**config.mk**
```make
export PLATFORM = asap7
export DESIGN_NAME = proj_extender_ctrl
export DESIGN_NICKNAME = d
export VERILOG_FILES = /design/src/rtl/proj_pkg.sv /design/src/rtl/proj_extender_ctrl.sv
export SDC_FILE = /design/constraint.sdc
export NUM_CORES = 1
export LEC_CHECK = 0
export BUFFER_PORTS_ARGS = -buffer_cell BUFx2_ASAP7_75t_R
export CAP_MARGIN = 10
export CORE_MARGIN = 2.5
export CORE_UTILIZATION = 49
export CORNER = TC
export DETAILED_ROUTE_END_ITERATION = 6
export GPL_ROUTABILITY_DRIVEN = 0
export PLACE_DENSITY = 0.78
export SLEW_MARGIN = 20
export SYNTH_ARGS = -nofsm -noshare
export SYNTH_HDL_FRONTEND = slang
export SYNTH_SLANG_ARGS = --single-unit
```
**constraint.sdc**
```tcl
# times in ps, capacitances in fF
create_clock -name clk -period 250 [get_ports clk]
set_input_delay 50 -clock clk [delete_from_list [all_inputs] [get_ports clk]]
set_output_delay 50 -clock clk [all_outputs]
set_load 1 [all_outputs]
```
**src/rtl/proj_pkg.sv**
```systemverilog
// rtl/proj_pkg.sv - shared widths and job record for the sorter-to-extender path
package proj_pkg;

    localparam int FM_EXTENDER_FRAG_LEN_BITS     = 32;
    localparam int SORTER_EXTENDER_INDICES_COUNT = 4;
    localparam int INDICE_LEN                    = 8;
    localparam int EXTENDER_FRAG_PARTS_COUNT     = 8;
    localparam int EXTENDER_JOB_CNT_BITS         = $clog2(SORTER_EXTENDER_INDICES_COUNT) + 1;

    typedef struct packed {
        logic [FM_EXTENDER_FRAG_LEN_BITS-1:0]                            frag;
        logic [SORTER_EXTENDER_INDICES_COUNT-1:0][INDICE_LEN-1:0]       indices;
        logic [EXTENDER_JOB_CNT_BITS-1:0]                                cnt;
    } extender_job_t;

endpackage

```
**src/rtl/proj_extender_ctrl.sv**
```systemverilog
// rtl/proj_extender_ctrl.sv - feeds jobs to the free-running extender, one job per counter round
module proj_extender_ctrl
    import proj_pkg::*;
#(
    parameter int FRAG_LEN_BITS    = FM_EXTENDER_FRAG_LEN_BITS,
    parameter int FRAG_PARTS_COUNT = EXTENDER_FRAG_PARTS_COUNT,
    parameter int INDICES_COUNT    = SORTER_EXTENDER_INDICES_COUNT,
    parameter int INDICE_LEN       = proj_pkg::INDICE_LEN
) (
    input  logic                                      clk,
    input  logic                                      rst_n,
    input  logic                                      job_valid,
    output logic                                      job_ready,
    input  logic [FRAG_LEN_BITS-1:0]                  job_frag,
    input  logic [INDICES_COUNT-1:0][INDICE_LEN-1:0]  job_indices,
    input  logic [$clog2(INDICES_COUNT):0]            job_cnt,
    output logic [FRAG_LEN_BITS-1:0]                  ext_fragment,
    output logic [INDICES_COUNT-1:0][INDICE_LEN-1:0]  ext_kmer_indices,
    output logic                                      ext_valid_indices,
    output logic                                      out_valid,
    output logic [$clog2(INDICES_COUNT)-1:0]          out_slot,
    output logic [$clog2(FRAG_PARTS_COUNT)-1:0]       out_part,
    output logic                                      out_first,
    output logic                                      out_last,
    output logic                                      job_done,
    output logic                                      busy
);

    localparam int PW = $clog2(FRAG_PARTS_COUNT);
    localparam int SW = $clog2(INDICES_COUNT);
    localparam int CW = SW + 1;

    localparam logic [PW-1:0] LAST_PART = PW'(FRAG_PARTS_COUNT - 1);
    localparam logic [SW-1:0] LAST_SLOT = SW'(INDICES_COUNT - 1);
    localparam logic [CW-1:0] MAX_CNT   = CW'(INDICES_COUNT);

    // Shadow of the extender's own counters; shares rst_n so both stay in lockstep.
    logic [PW-1:0]                            r_part;
    logic [SW-1:0]                            r_slot;

    logic [FRAG_LEN_BITS-1:0]                 r_pend_frag;
    logic [INDICES_COUNT-1:0][INDICE_LEN-1:0] r_pend_idx;
    logic [CW-1:0]                            r_pend_cnt;
    logic                                     r_pend_v;

    logic [FRAG_LEN_BITS-1:0]                 r_act_frag;
    logic [CW-1:0]                            r_act_cnt;
    logic                                     r_act_v;

    logic                                     w_boundary;
    logic                                     w_accept;
    logic [CW-1:0]                            w_cnt_clamped;
    logic [CW-1:0]                            w_slot_ext;
    logic                                     w_out_valid;

    assign w_boundary    = (r_part == LAST_PART) && (r_slot == LAST_SLOT);
    assign w_accept      = job_valid && !r_pend_v;
    assign w_cnt_clamped = (job_cnt > MAX_CNT) ? MAX_CNT : job_cnt;
    assign w_slot_ext    = {1'b0, r_slot};

    always_ff @(posedge clk or negedge rst_n) begin
        if (!rst_n) begin
            r_part      <= '0;
            r_slot      <= '0;
            r_pend_frag <= '0;
            r_pend_idx  <= '0;
            r_pend_cnt  <= '0;
            r_pend_v    <= 1'b0;
            r_act_frag  <= '0;
            r_act_cnt   <= '0;
            r_act_v     <= 1'b0;
        end else begin
            r_part <= (r_part == LAST_PART) ? '0 : r_part + PW'(1);
            if (r_part == LAST_PART) begin
                r_slot <= (r_slot == LAST_SLOT) ? '0 : r_slot + SW'(1);
            end

            if (w_accept) begin
                r_pend_frag <= job_frag;
                r_pend_idx  <= job_indices;
                r_pend_cnt  <= w_cnt_clamped;
                r_pend_v    <= 1'b1;
            end

            // Accept needs !pend_v and promotion needs pend_v, so they never collide.
            if (w_boundary) begin
                if (r_pend_v) begin
                    r_act_frag <= r_pend_frag;
                    r_act_cnt  <= r_pend_cnt;
                    r_act_v    <= 1'b1;
                    r_pend_v   <= 1'b0;
                end else begin
                    r_act_v    <= 1'b0;
                end
            end
        end
    end

    assign w_out_valid       = r_act_v && (w_slot_ext < r_act_cnt);

    assign job_ready         = !r_pend_v;
    assign ext_kmer_indices  = r_pend_idx;
    assign ext_valid_indices = r_pend_v && w_boundary;
    assign ext_fragment      = r_act_v ? r_act_frag : '0;
    assign out_valid         = w_out_valid;
    assign out_slot          = r_slot;
    assign out_part          = r_part;
    assign out_first         = w_out_valid && (r_slot == '0) && (r_part == '0);
    assign out_last          = w_out_valid && (w_slot_ext == r_act_cnt - CW'(1)) && (r_part == LAST_PART);
    assign job_done          = w_boundary && r_act_v;
    assign busy              = r_act_v || r_pend_v;

endmodule

```
==> reports/metrics.csv, run 1 <==
metric;value;unit
status;finished, violations left;
violations;negative setup slack;
first_pass_iters;4;
instances_no_fill;859;
core_area;139;um2
initial_core_util;0.511;
wl_m4;346;um
setup_viol;71;
areaGrowthSynthToFinish;40.4;%
wl_m2;540;um
yosysSeqAreaShare;0.583;
diodes;0;
power_density;11100;nW/um2
crit_fanout;4;
drc_errors;0;
cp-end-kind;output port;
multiInputGateArea;26.0;um2
grt_pass1_wl;2.65;mm
via_count;5336;
p_leak;78.4;nW
yosysWarnings;1;
netlist_area;70.8;um2
path_clk_slew;31;ps
crit_arrival;282;ps
finalCriticalPeriod;332;ps
final-max-slew-violation-count;0;
dr_wl_m3;829;um
startpoint_type;flip-flop;
ys_async_sr_fraction;1.00;
fin_nets;838;
drtIter0Drc;147;
finalCritPeriodShare;1.33;
cts.htree.levels;3;
rsz0062_at_grt;yes;
clock.fmax;3010;MHz
placed_cells;785;
numCtsBuffers;9;
syn_inst;449;
synth_area_leaders;DFFASRHQNx1 (58%), NOR2x1 (8.3%), AO21x1 (8.2%), AOI21x1 (5.8%), AND2x2 (4.8%);
synth_flop_cell;DFFASRHQNx1;
num-fill-cells;636;
pre_cts_ws;-20.6;ps
die_y;17.0;um
cts_buffer_depth;2;
clock_latency;67;ps
wl_per_cell;2.12;um
tritoncts;built;
fin_ws;-81.9;ps
io-pin-count;146;
yosysTopAreaCellShare;0.583;
finClkSkew;4.24;ps
worst_pin_slew;90.9;ps
port_buffers;145;
whs;7.89;ps
worstPathRequired;200;ps
hold_path_class;in -> reg;
yosysUniqueCellTypes;22;
yosys_register_bits;109;
clkSinkCount;109;
grt_pass1_vias;4945;
avgSynthCellArea;0.158;um2
finalHoldViolCount;0;
layout-drive-gt1-share;0.401;
rows;43;
dp_hpwl;1.27;mm
clock-root-buffer;BUFx4;
grtUsageTotal;0.0720;
die_w;17.0;um
wl;1.82;mm
gr-total-overflow;0;
grt_max_degree;49;
yosys.area.top_type;DFFASRHQNx1;
drv_cap;0;
via_per_inst;6.21;
dieArea;290;um2
seq_area;41.3;um2
power;1.11;mW
crit_type;reg -> out;
peakVddDrop;5000;uV
drtAntennaViolNets;0;
slew_headroom;0.716;
[critical path, cell delays in order, from the launching register on]
cell         delay (ps)
DFFASRHQNx1          74
XNOR2x2              43
OR3x1                30
NAND2x1              11
AND5x1               38
BUFx3                19
[registers in the layout, indices dropped and copies added, names as in the netlist]
signal	count
r_act_cnt	3
r_pend_cnt	3
ext_kmer_indices	32
out_slot	2
r_pend_frag	32
r_act_frag	32
out_part	3
r_pend_v	1
r_act_v	1
[synth_stat cells, types with 3 or more instances]
| cell type | count |
|---|---|
| AOI21x1 | 35 |
| OR3x1 | 5 |
| INVx1 | 44 |
| NOR2x1 | 67 |
| AO21x1 | 66 |
| AND3x1 | 32 |
| DFFASRHQNx1 | 109 |
| OA21x2 | 4 |
| NAND2x1 | 5 |
| XNOR2x2 | 3 |
| AND2x2 | 39 |
| BUFx6f | 7 |
| BUFx2 | 22 |
[logic make-up after synthesis]
| family | share of synthesized area |
|---|---|
| AND/OR/NAND/NOR | 0.191 |
| flip-flops | 0.583 |
| AO/OA/AOI/OAI | 0.150 |
| buffers and inverters | 0.0655 |
| XOR/XNOR | 0.00906 |
| other | 0.000618 |
[metal layers]
metal	vias to the layer above	global-route usage
M6	0	0
M7	-	0
M5	2	0.0293
M3	431	0.134
M4	87	0.0549
M2	2857	0.139
M1	1959	-
[per-stage QoR]
step	setup TNS [ps]	utilization	cell area, um2
6_report	-2684	0.717	99.4
4_1_cts	-1509	0.691	95.7
5_1_grt	-3273	0.717	99.4
2_1_floorplan	-211	-	75.9
3_3_place_gp	-17.8	0.644	89.3
3_5_place_dp	-30.9	0.644	89.3
[cell type report]
| type | count | share of cell area |
|---|---|---|
| flip-flops and latches | 109 | 0.416 |
| multi-input cells | 265 | 0.262 |
| repair buffers | 229 | 0.209 |
| tie cells | 109 | 0.0480 |
| well taps | 86 | 0.0252 |
| inverters | 45 | 0.0211 |
| clock buffers | 14 | 0.0173 |
| clock inverters | 2 | 0.00161 |
[cell usage in the layout (no fill, tap or decap), types with 2 or more instances in the layout]
cell / netlist / routed
BUFx2: 22 / 162
DFFASRHQNx1: 109 / 109
TIEHIx1: 1 / 109
AO21x1: 66 / 66
NOR2x1: 67 / 53
INVx1: 44 / 42
BUFx3: 0 / 36
AOI21x1: 35 / 35
AND2x2: 39 / 33
AND3x1: 32 / 32
BUFx6f: 7 / 17
NOR2x2: 0 / 14
BUFx4: 0 / 10
BUFx12f: 0 / 10
OR3x1: 5 / 5
NAND2x1: 5 / 5
AND2x4: 0 / 5
OA21x2: 4 / 4
BUFx8: 0 / 4
XNOR2x2: 3 / 3
INVx2: 0 / 2
AND5x1: 2 / 2
OAI21x1: 2 / 2
[report_power, final]
part	internal (mW)	leakage [nW]	switching, mW
combinational	0.147	57.0	0.118
sequential	0.499	19.0	0.0503
clock	0.129	2.34	0.163
total	0.776	78.4	0.332
[worst paths after layout]
| kind | cells after the start | startpoint | endpoint | slack [ps] |
|---|---|---|---|---|
| setup reg to reg | 9 | out_part[1] | r_act_frag[13] | -50 |
| hold reg to reg | 1 | r_pend_frag[30] | r_act_frag[30] | 54 |
| max in group asynchronous | 3 | rst_n | r_pend_frag[14] | 197 |
| hold / removal | 4 | job_cnt[1] | r_pend_cnt[1] | 8 |
| min in group asynchronous | 3 | rst_n | r_act_v | 17 |
| setup / recovery | 5 | out_slot[1] | out_last | -82 |
[what timing repair did]
item                                    4_1_cts  5_1_grt
endpoints found under the setup margin       50      129
hold buffers                                 34        1
cloned                                        1       10
gates resized for setup                      33       59
pin swaps                                     6        3
setup buffers                                10        5
endpoints found under the hold margin        49        1
Power figures use the tool's default switching activity.
==> run 2: changes to the inputs <==
--- a/config.mk
+++ b/config.mk
@@ -8,11 +8,11 @@
 export BUFFER_PORTS_ARGS = -buffer_cell BUFx2_ASAP7_75t_R
 export CAP_MARGIN = 10
 export CORE_MARGIN = 2.5
-export CORE_UTILIZATION = 49
+export CORE_UTILIZATION = 58
 export CORNER = TC
 export DETAILED_ROUTE_END_ITERATION = 6
 export GPL_ROUTABILITY_DRIVEN = 0
-export PLACE_DENSITY = 0.78
+export PLACE_DENSITY = 0.87
 export SLEW_MARGIN = 20
 export SYNTH_ARGS = -nofsm -noshare
 export SYNTH_HDL_FRONTEND = slang
==> constraint.sdc (replaced) <==
# times in ps, capacitances in fF
create_clock -name clk -period 409 [get_ports clk]
set_input_delay 81.8 -clock clk [delete_from_list [all_inputs] [get_ports clk]]
set_output_delay 81.8 -clock clk [all_outputs]
set_load 1 [all_outputs]
==> run 2 against run 1 <==
The flow now finishes without violations. Sequential share of layout area increased by 4.8 points. Clock-buffer cell count decreased by 1. Clock skew rose by 0.22 ps. Power decreased by 40%. Largest power group unchanged. Register-to-register slack better by 150 ps. Clock power down 39%. Flip-flop and latch count did not move. Core utilization up 3.5 points. Die area fell by 11%. Sequential power fell by 39%. Non-clock buffer count shrank 75. Global-route usage grew 0.28 points.
==> reports/metrics.csv, run 2 (synthesis results as in run 1) <==
metric;value;unit;change
status;finished clean;;
crit_slowest_cell;DFFASRHQNx1;;
crit_chain;XNOR2x2 > OR3x1 > NAND2x1 > AND5x1 > BUFx2;;
crit_type;reg -> out;;
cts_resized;0;;-100%
num-fill-cells;574;;-9.7%
rsz0062_at_grt;no;;
peakVddDrop;4600;uV;-8.1%
dieArea;258;um2;-11%
worst_pin_slew;145;ps;+54.3 ps
grt_pass1_vias;4735;;-4.2%
grtUsageTotal;0.0749;;+0.00281
cts_buffer_depth;2;;unchanged
dp_hpwl;1.25;mm;-2.0%
crit_arrival;297;ps;+15 ps
setup_tns;0;ps;+2684 ps
cts.htree.levels;3;;unchanged
final-max-slew-violation-count;0;;unchanged
setup_viol;0;;-100%
tritoncts;built;;
clock-root-buffer;BUFx4;;
p_leak;56.1;nW;-28%
worstPathRequired;327;ps;+127 ps
clock.fmax;2640;MHz;
placed_cells;762;;-2.9%
first_pass_iters;4;;unchanged
drtIter0Drc;147;;unchanged
layout_commonest_cell;BUFx2;;
grt_max_degree;83;;+69%
die_w;16.0;um;-5.7%
gr-total-overflow;0;;unchanged
slowest_delay;80;ps;+6 ps
layout-drive-gt1-share;0.314;;-0.0873
cp-end-kind;output port;;
initial_core_util;0.598;;+0.0870
pre_cts_ws;104;ps;+124 ps
hold_buffers;0;;-100%
multiInputGateArea;24.8;um2;-4.6%
layout_common_cells;BUFx2 (144), DFFASRHQNx1 (109), TIEHIx1 (109);;
seq_area;41.3;um2;unchanged
crit_fanout;5;;+1
wl;1.61;mm;-11%
numCtsBuffers;9;;unchanged
areaGrowthSynthToFinish;25.8;%;
drtAntennaViolNets;0;;unchanged
finClkSkew;4.46;ps;+0.220 ps
post-cts-setup-buffers;0;;-10
grt_pass1_wl;2.51;mm;-5.4%
diodes;0;;unchanged
wl_per_cell;2.07;um;-2.2%
core_area;118;um2;-15%
power_density;7440;nW/um2;-33%
fin_nets;763;;-8.9%
path_clk_slew;31;ps;about the same
rows;40;;-7.0%
instances_no_fill;778;;-9.4%
finalHoldViolCount;0;;unchanged
slew_headroom;0.546;;-0.170
clkSinkCount;109;;unchanged
io-pin-count;146;;unchanged
fin_ws;30.0;ps;+112 ps
drc_errors;0;;unchanged
drv_cap;0;;unchanged
hold_path_class;in -> async;;
port_buffers;145;;unchanged
finalCriticalPeriod;379;ps;
startpoint_type;flip-flop;;
via_per_inst;6.30;;+1.4%
die_y;16.0;um;-5.7%
clock_latency;66;ps;about the same
finalCritPeriodShare;0.927;;
via_count;4899;;-8.2%
run 2: cell count changes in the layout (fill, tap and decap cells not counted), moves of 6 or more:
cell,delta
BUFx3,-31
BUFx2,-18
NOR2x1,+14
NOR2x2,-14
BUFx6f,-12
BUFx12f,-10
AND2x2,+6
run 2: cell type report:
type | instances | share of cell area
tap | 80 | 0.0262
sequential | 109 | 0.464
inverter | 45 | 0.0226
multi-input combinational | 265 | 0.279
timing repair buffer | 154 | 0.131
tie | 109 | 0.0535
clock buffer | 13 | 0.0185
clock inverter | 3 | 0.00557
run 2: final timing paths:
path                                start               to  slack (ps)  cells past startpoint
setup / recovery             r_act_cnt[1]         out_last          30                      5
hold / removal                      rst_n   r_act_frag[15]          17                      1
setup reg to reg              out_part[0]   r_act_frag[17]          98                      5
hold reg to reg            r_pend_frag[8]    r_act_frag[8]          54                      1
max in group asynchronous           rst_n   r_pend_frag[3]         274                      2
min in group clk             job_frag[24]  r_pend_frag[24]          30                      2
run 2: metal layers:
layer	global-route usage	vias up	wire length, um
M1	-	1809	-
M2	0.138	2590	473
M3	0.140	397	736
M4	0.0556	101	276
M5	0.0368	2	120
M6	0.00231	0	5
M7	0	-	0
run 2: critical path, delay by kind of cell (launching register included):
kind                   cells  cell delay [ps]
XOR/XNOR                   1               45
buffers and inverters      1               21
flip-flops                 1               80
AND/OR/NAND/NOR            3               86
run 2: metrics by stage:
step / utilization / cell area [um2] / hold slack, ps / total power, mW
6_report: 0.752 / 89.1 / 16.8 / 0.662
3_5_place_dp: 0.734 / 86.9 / 59.1 / 0.491
5_1_grt: 0.752 / 89.1 / 14.5 / 0.685
2_1_floorplan: - / 75.5 / 56.1 / 0.431
3_3_place_gp: 0.734 / 86.9 / 58.5 / 0.487
4_1_cts: 0.752 / 89.1 / 17.8 / 0.666
run 2: power breakdown:
group / switching [mW] / internal (mW)
clock: 0.101 / 0.0788
sequential: 0.0288 / 0.305
combinational: 0.0688 / 0.0795
total: 0.199 / 0.463
==> run 3: changes to the inputs <==
--- a/config.mk
+++ b/config.mk
@@ -5,13 +5,15 @@
 export SDC_FILE = /design/constraint.sdc
 export NUM_CORES = 1
 export LEC_CHECK = 0
+export ABC_AREA = 1
 export BUFFER_PORTS_ARGS = -buffer_cell BUFx2_ASAP7_75t_R
 export CAP_MARGIN = 10
 export CORE_MARGIN = 2.5
-export CORE_UTILIZATION = 58
+export CORE_UTILIZATION = 59
 export CORNER = TC
 export DETAILED_ROUTE_END_ITERATION = 6
 export GPL_ROUTABILITY_DRIVEN = 0
+export MAX_ROUTING_LAYER = M5
 export PLACE_DENSITY = 0.87
 export SLEW_MARGIN = 20
 export SYNTH_ARGS = -nofsm -noshare
==> run 3 against run 2 <==
Synthesized cell count up 25%. Cell area up 9.2%. Clock skew up 0.34 ps. Combinational power about the same. Setup slack better by 6.8 ps. Maximum frequency up 1.8%. Hold slack better by 4.2 ps. Die area up 7.7%.
==> reports/metrics.csv, run 3 <==
metric;value;unit;change
clock.fmax;2690;MHz;+1.8%
layout-drive-gt1-share;0.264;;-0.0501
initial_core_util;0.609;;+0.0110
synth_common_cells;DFFASRHQNx1 (109), INVx1 (107), NOR2x1 (79);;
drv_cap;0;;unchanged
worst-path-buf-inv;2;;+1
post-cts-setup-buffers;0;;unchanged
finClkSkew;4.80;ps;+0.343 ps
rows;42;;+5.0%
crit_type;reg -> out;;
cpMostUsedCell;NAND2x1;;
instances_no_fill;888;;+14%
finalCritPeriodShare;0.910;;-0.0165
startpoint_type;flip-flop;;
pre_cts_ws;104;ps;+0.610 ps
p_leak;63.7;nW;+14%
avgSynthCellArea;0.143;um2;-9.4%
dieArea;278;um2;+7.7%
ys_async_sr_fraction;1.00;;unchanged
hold_buffers;0;;unchanged
dp_hpwl;1.36;mm;+9.5%
finalHoldViolCount;0;;unchanged
yosysSeqAreaShare;0.515;;-0.0683
finalCriticalPeriod;372;ps;-6.76 ps
worstPathRequired;327;ps;about the same
yosysWarnings;1;;unchanged
netlist_area;80.2;um2;+13%
layout_commonest_cell;BUFx2;;
numCtsBuffers;9;;unchanged
die_y;16.7;um;+3.8%
path_clk_slew;28;ps;-3 ps
syn_inst;561;;+25%
post-synth-top-count-cell;DFFASRHQNx1;;
placed_cells;872;;+14%
power;0.634;mW;-4.3%
clock-root-buffer;BUFx4;;
areaGrowthSynthToFinish;21.3;%;
grt_max_degree;69;;-17%
worst_pin_slew;161;ps;+16.0 ps
rsz0062_at_grt;no;;
diodes;0;;unchanged
gr-total-overflow;0;;unchanged
slowest_delay;95;ps;+14 ps
crit_fanout;6;;+1
num-fill-cells;676;;+18%
yosys.area.top_type;DFFASRHQNx1;;
peakVddDrop;2850;uV;-38%
port_buffers;145;;unchanged
clock_latency;66;ps;about the same
crit_chain;INVx2 > NAND2x1 > NAND2x1 > AOI21x1 > NAND2x1 > NOR2x1 > BUFx2;;
status;finished clean;;
via_per_inst;6.25;;-0.69%
fin_nets;869;;+14%
core_area;132;um2;+11%
hold_path_class;in -> async;;
slew_headroom;0.496;;-0.0502
clkSinkCount;109;;unchanged
first_pass_iters;4;;unchanged
grt_pass1_vias;5326;;+12%
via_count;5553;;+13%
grtUsageTotal;0.101;;+0.0265
drc_errors;0;;unchanged
cp-end-kind;output port;;
cts_buffer_depth;2;;unchanged
drtIter0Drc;134;;-8.8%
layout_common_cells;BUFx2 (147), DFFASRHQNx1 (109), TIEHIx1 (109);;
power_density;6510;nW/um2;-12%
yosysTopAreaCellShare;0.515;;-0.0683
wl;1.77;mm;+10%
cts.htree.levels;3;;unchanged
crit_arrival;290;ps;-7 ps
synth_area_leaders;DFFASRHQNx1 (52%), NOR2x1 (8.6%), AND3x1 (7.3%), AO21x1 (7.0%), INVx1 (5.8%);;
fin_ws;36.8;ps;+6.76 ps
grt_pass1_wl;2.79;mm;+11%
yosysUniqueCellTypes;22;;unchanged
critPathTopFamily;flip-flops;;
final-max-slew-violation-count;0;;unchanged
wl_per_cell;2.00;um;-3.6%
yosys_register_bits;109;;unchanged
setup_tns;0;ps;unchanged
crit_slowest_cell;DFFASRHQNx1;;
die_w;16.7;um;+3.8%
synth_flop_cell;DFFASRHQNx1;;
io-pin-count;146;;unchanged
drtAntennaViolNets;0;;unchanged
tritoncts;built;;
cts_resized;0;;unchanged
setup_viol;0;;unchanged
==> run 3: changes by cell type after synthesis, sizes merged, moves of 3 or more <==
cell	previous run	this run
XOR2	1	4
AND2	39	0
OA21	4	1
XNOR2	3	0
OR3	5	0
AOI21	35	40
BUF	29	37
NAND2	5	10
NOR2	67	109
INV	45	111
AND3	32	67
==> run 3: layer usage <==
layer / up-vias / wire length (um) / GRT usage
M1: 2086 / - / -
M2: 2952 / 505 / 0.145
M3: 400 / 902 / 0.160
M4: 115 / 235 / 0.0404
M5: 0 / 131 / 0.0356
M6: 0 / 0 / -
M7: - / 0 / -
==> run 3: cell type report <==
class / count / area, um2 / area share
clock buffers: 16 / 1.84 / 0.0189
inverters: 111 / 4.91 / 0.0505
multi-input cells: 303 / 30.2 / 0.311
flip-flops and latches: 109 / 41.3 / 0.425
well taps: 84 / 2.45 / 0.0252
tie cells: 109 / 4.77 / 0.0490
repair buffers: 156 / 11.7 / 0.121
==> run 3: worst paths after layout <==
check	cells after the start	slack, ps	startpoint	endpoint
min reg2reg	1	58	r_pend_cnt[2]	r_pend_cnt[2]
max in group asynchronous	2	280	rst_n	ext_kmer_indices[16]
max	7	37	out_slot[1]	out_last
min	1	21	rst_n	r_act_frag[19]
max reg2reg	5	96	out_slot[1]	r_act_frag[19]
min in group clk	2	32	job_cnt[0]	r_pend_cnt[0]
==> run 3: kinds of logic (layout without fill, tap and decap cells) <==
kind of cell / after synthesis / after routing / share of synthesized area
compound gates: 109 / 109 / 0.135
xor+xnor: 4 / 4 / 0.00800
buf+inv: 148 / 283 / 0.107
flops: 109 / 109 / 0.515
other cells: 1 / 109 / 0.000545
simple gates: 190 / 190 / 0.234
==> run 3: stage by stage <==
| stage | hold slack [ps] | utilization | area [um2] |
|---|---|---|---|
| after CTS | 23.6 | 0.739 | 97.2 |
| after global placement | 58.3 | 0.725 | 95.4 |
| after floorplan | 56.2 | - | 84.9 |
| after global routing | 17.5 | 0.739 | 97.2 |
| after detailed placement | 59.8 | 0.725 | 95.4 |
| final | 21.1 | 0.739 | 97.2 |
==> run 3: where the power goes <==
group / internal (mW) / total [mW] / switching [mW] / leakage, nW
clock network: 0.0796 / 0.174 / 0.0941 / 2.23
logic: 0.0649 / 0.149 / 0.0837 / 43.0
registers: 0.293 / 0.311 / 0.0178 / 18.5
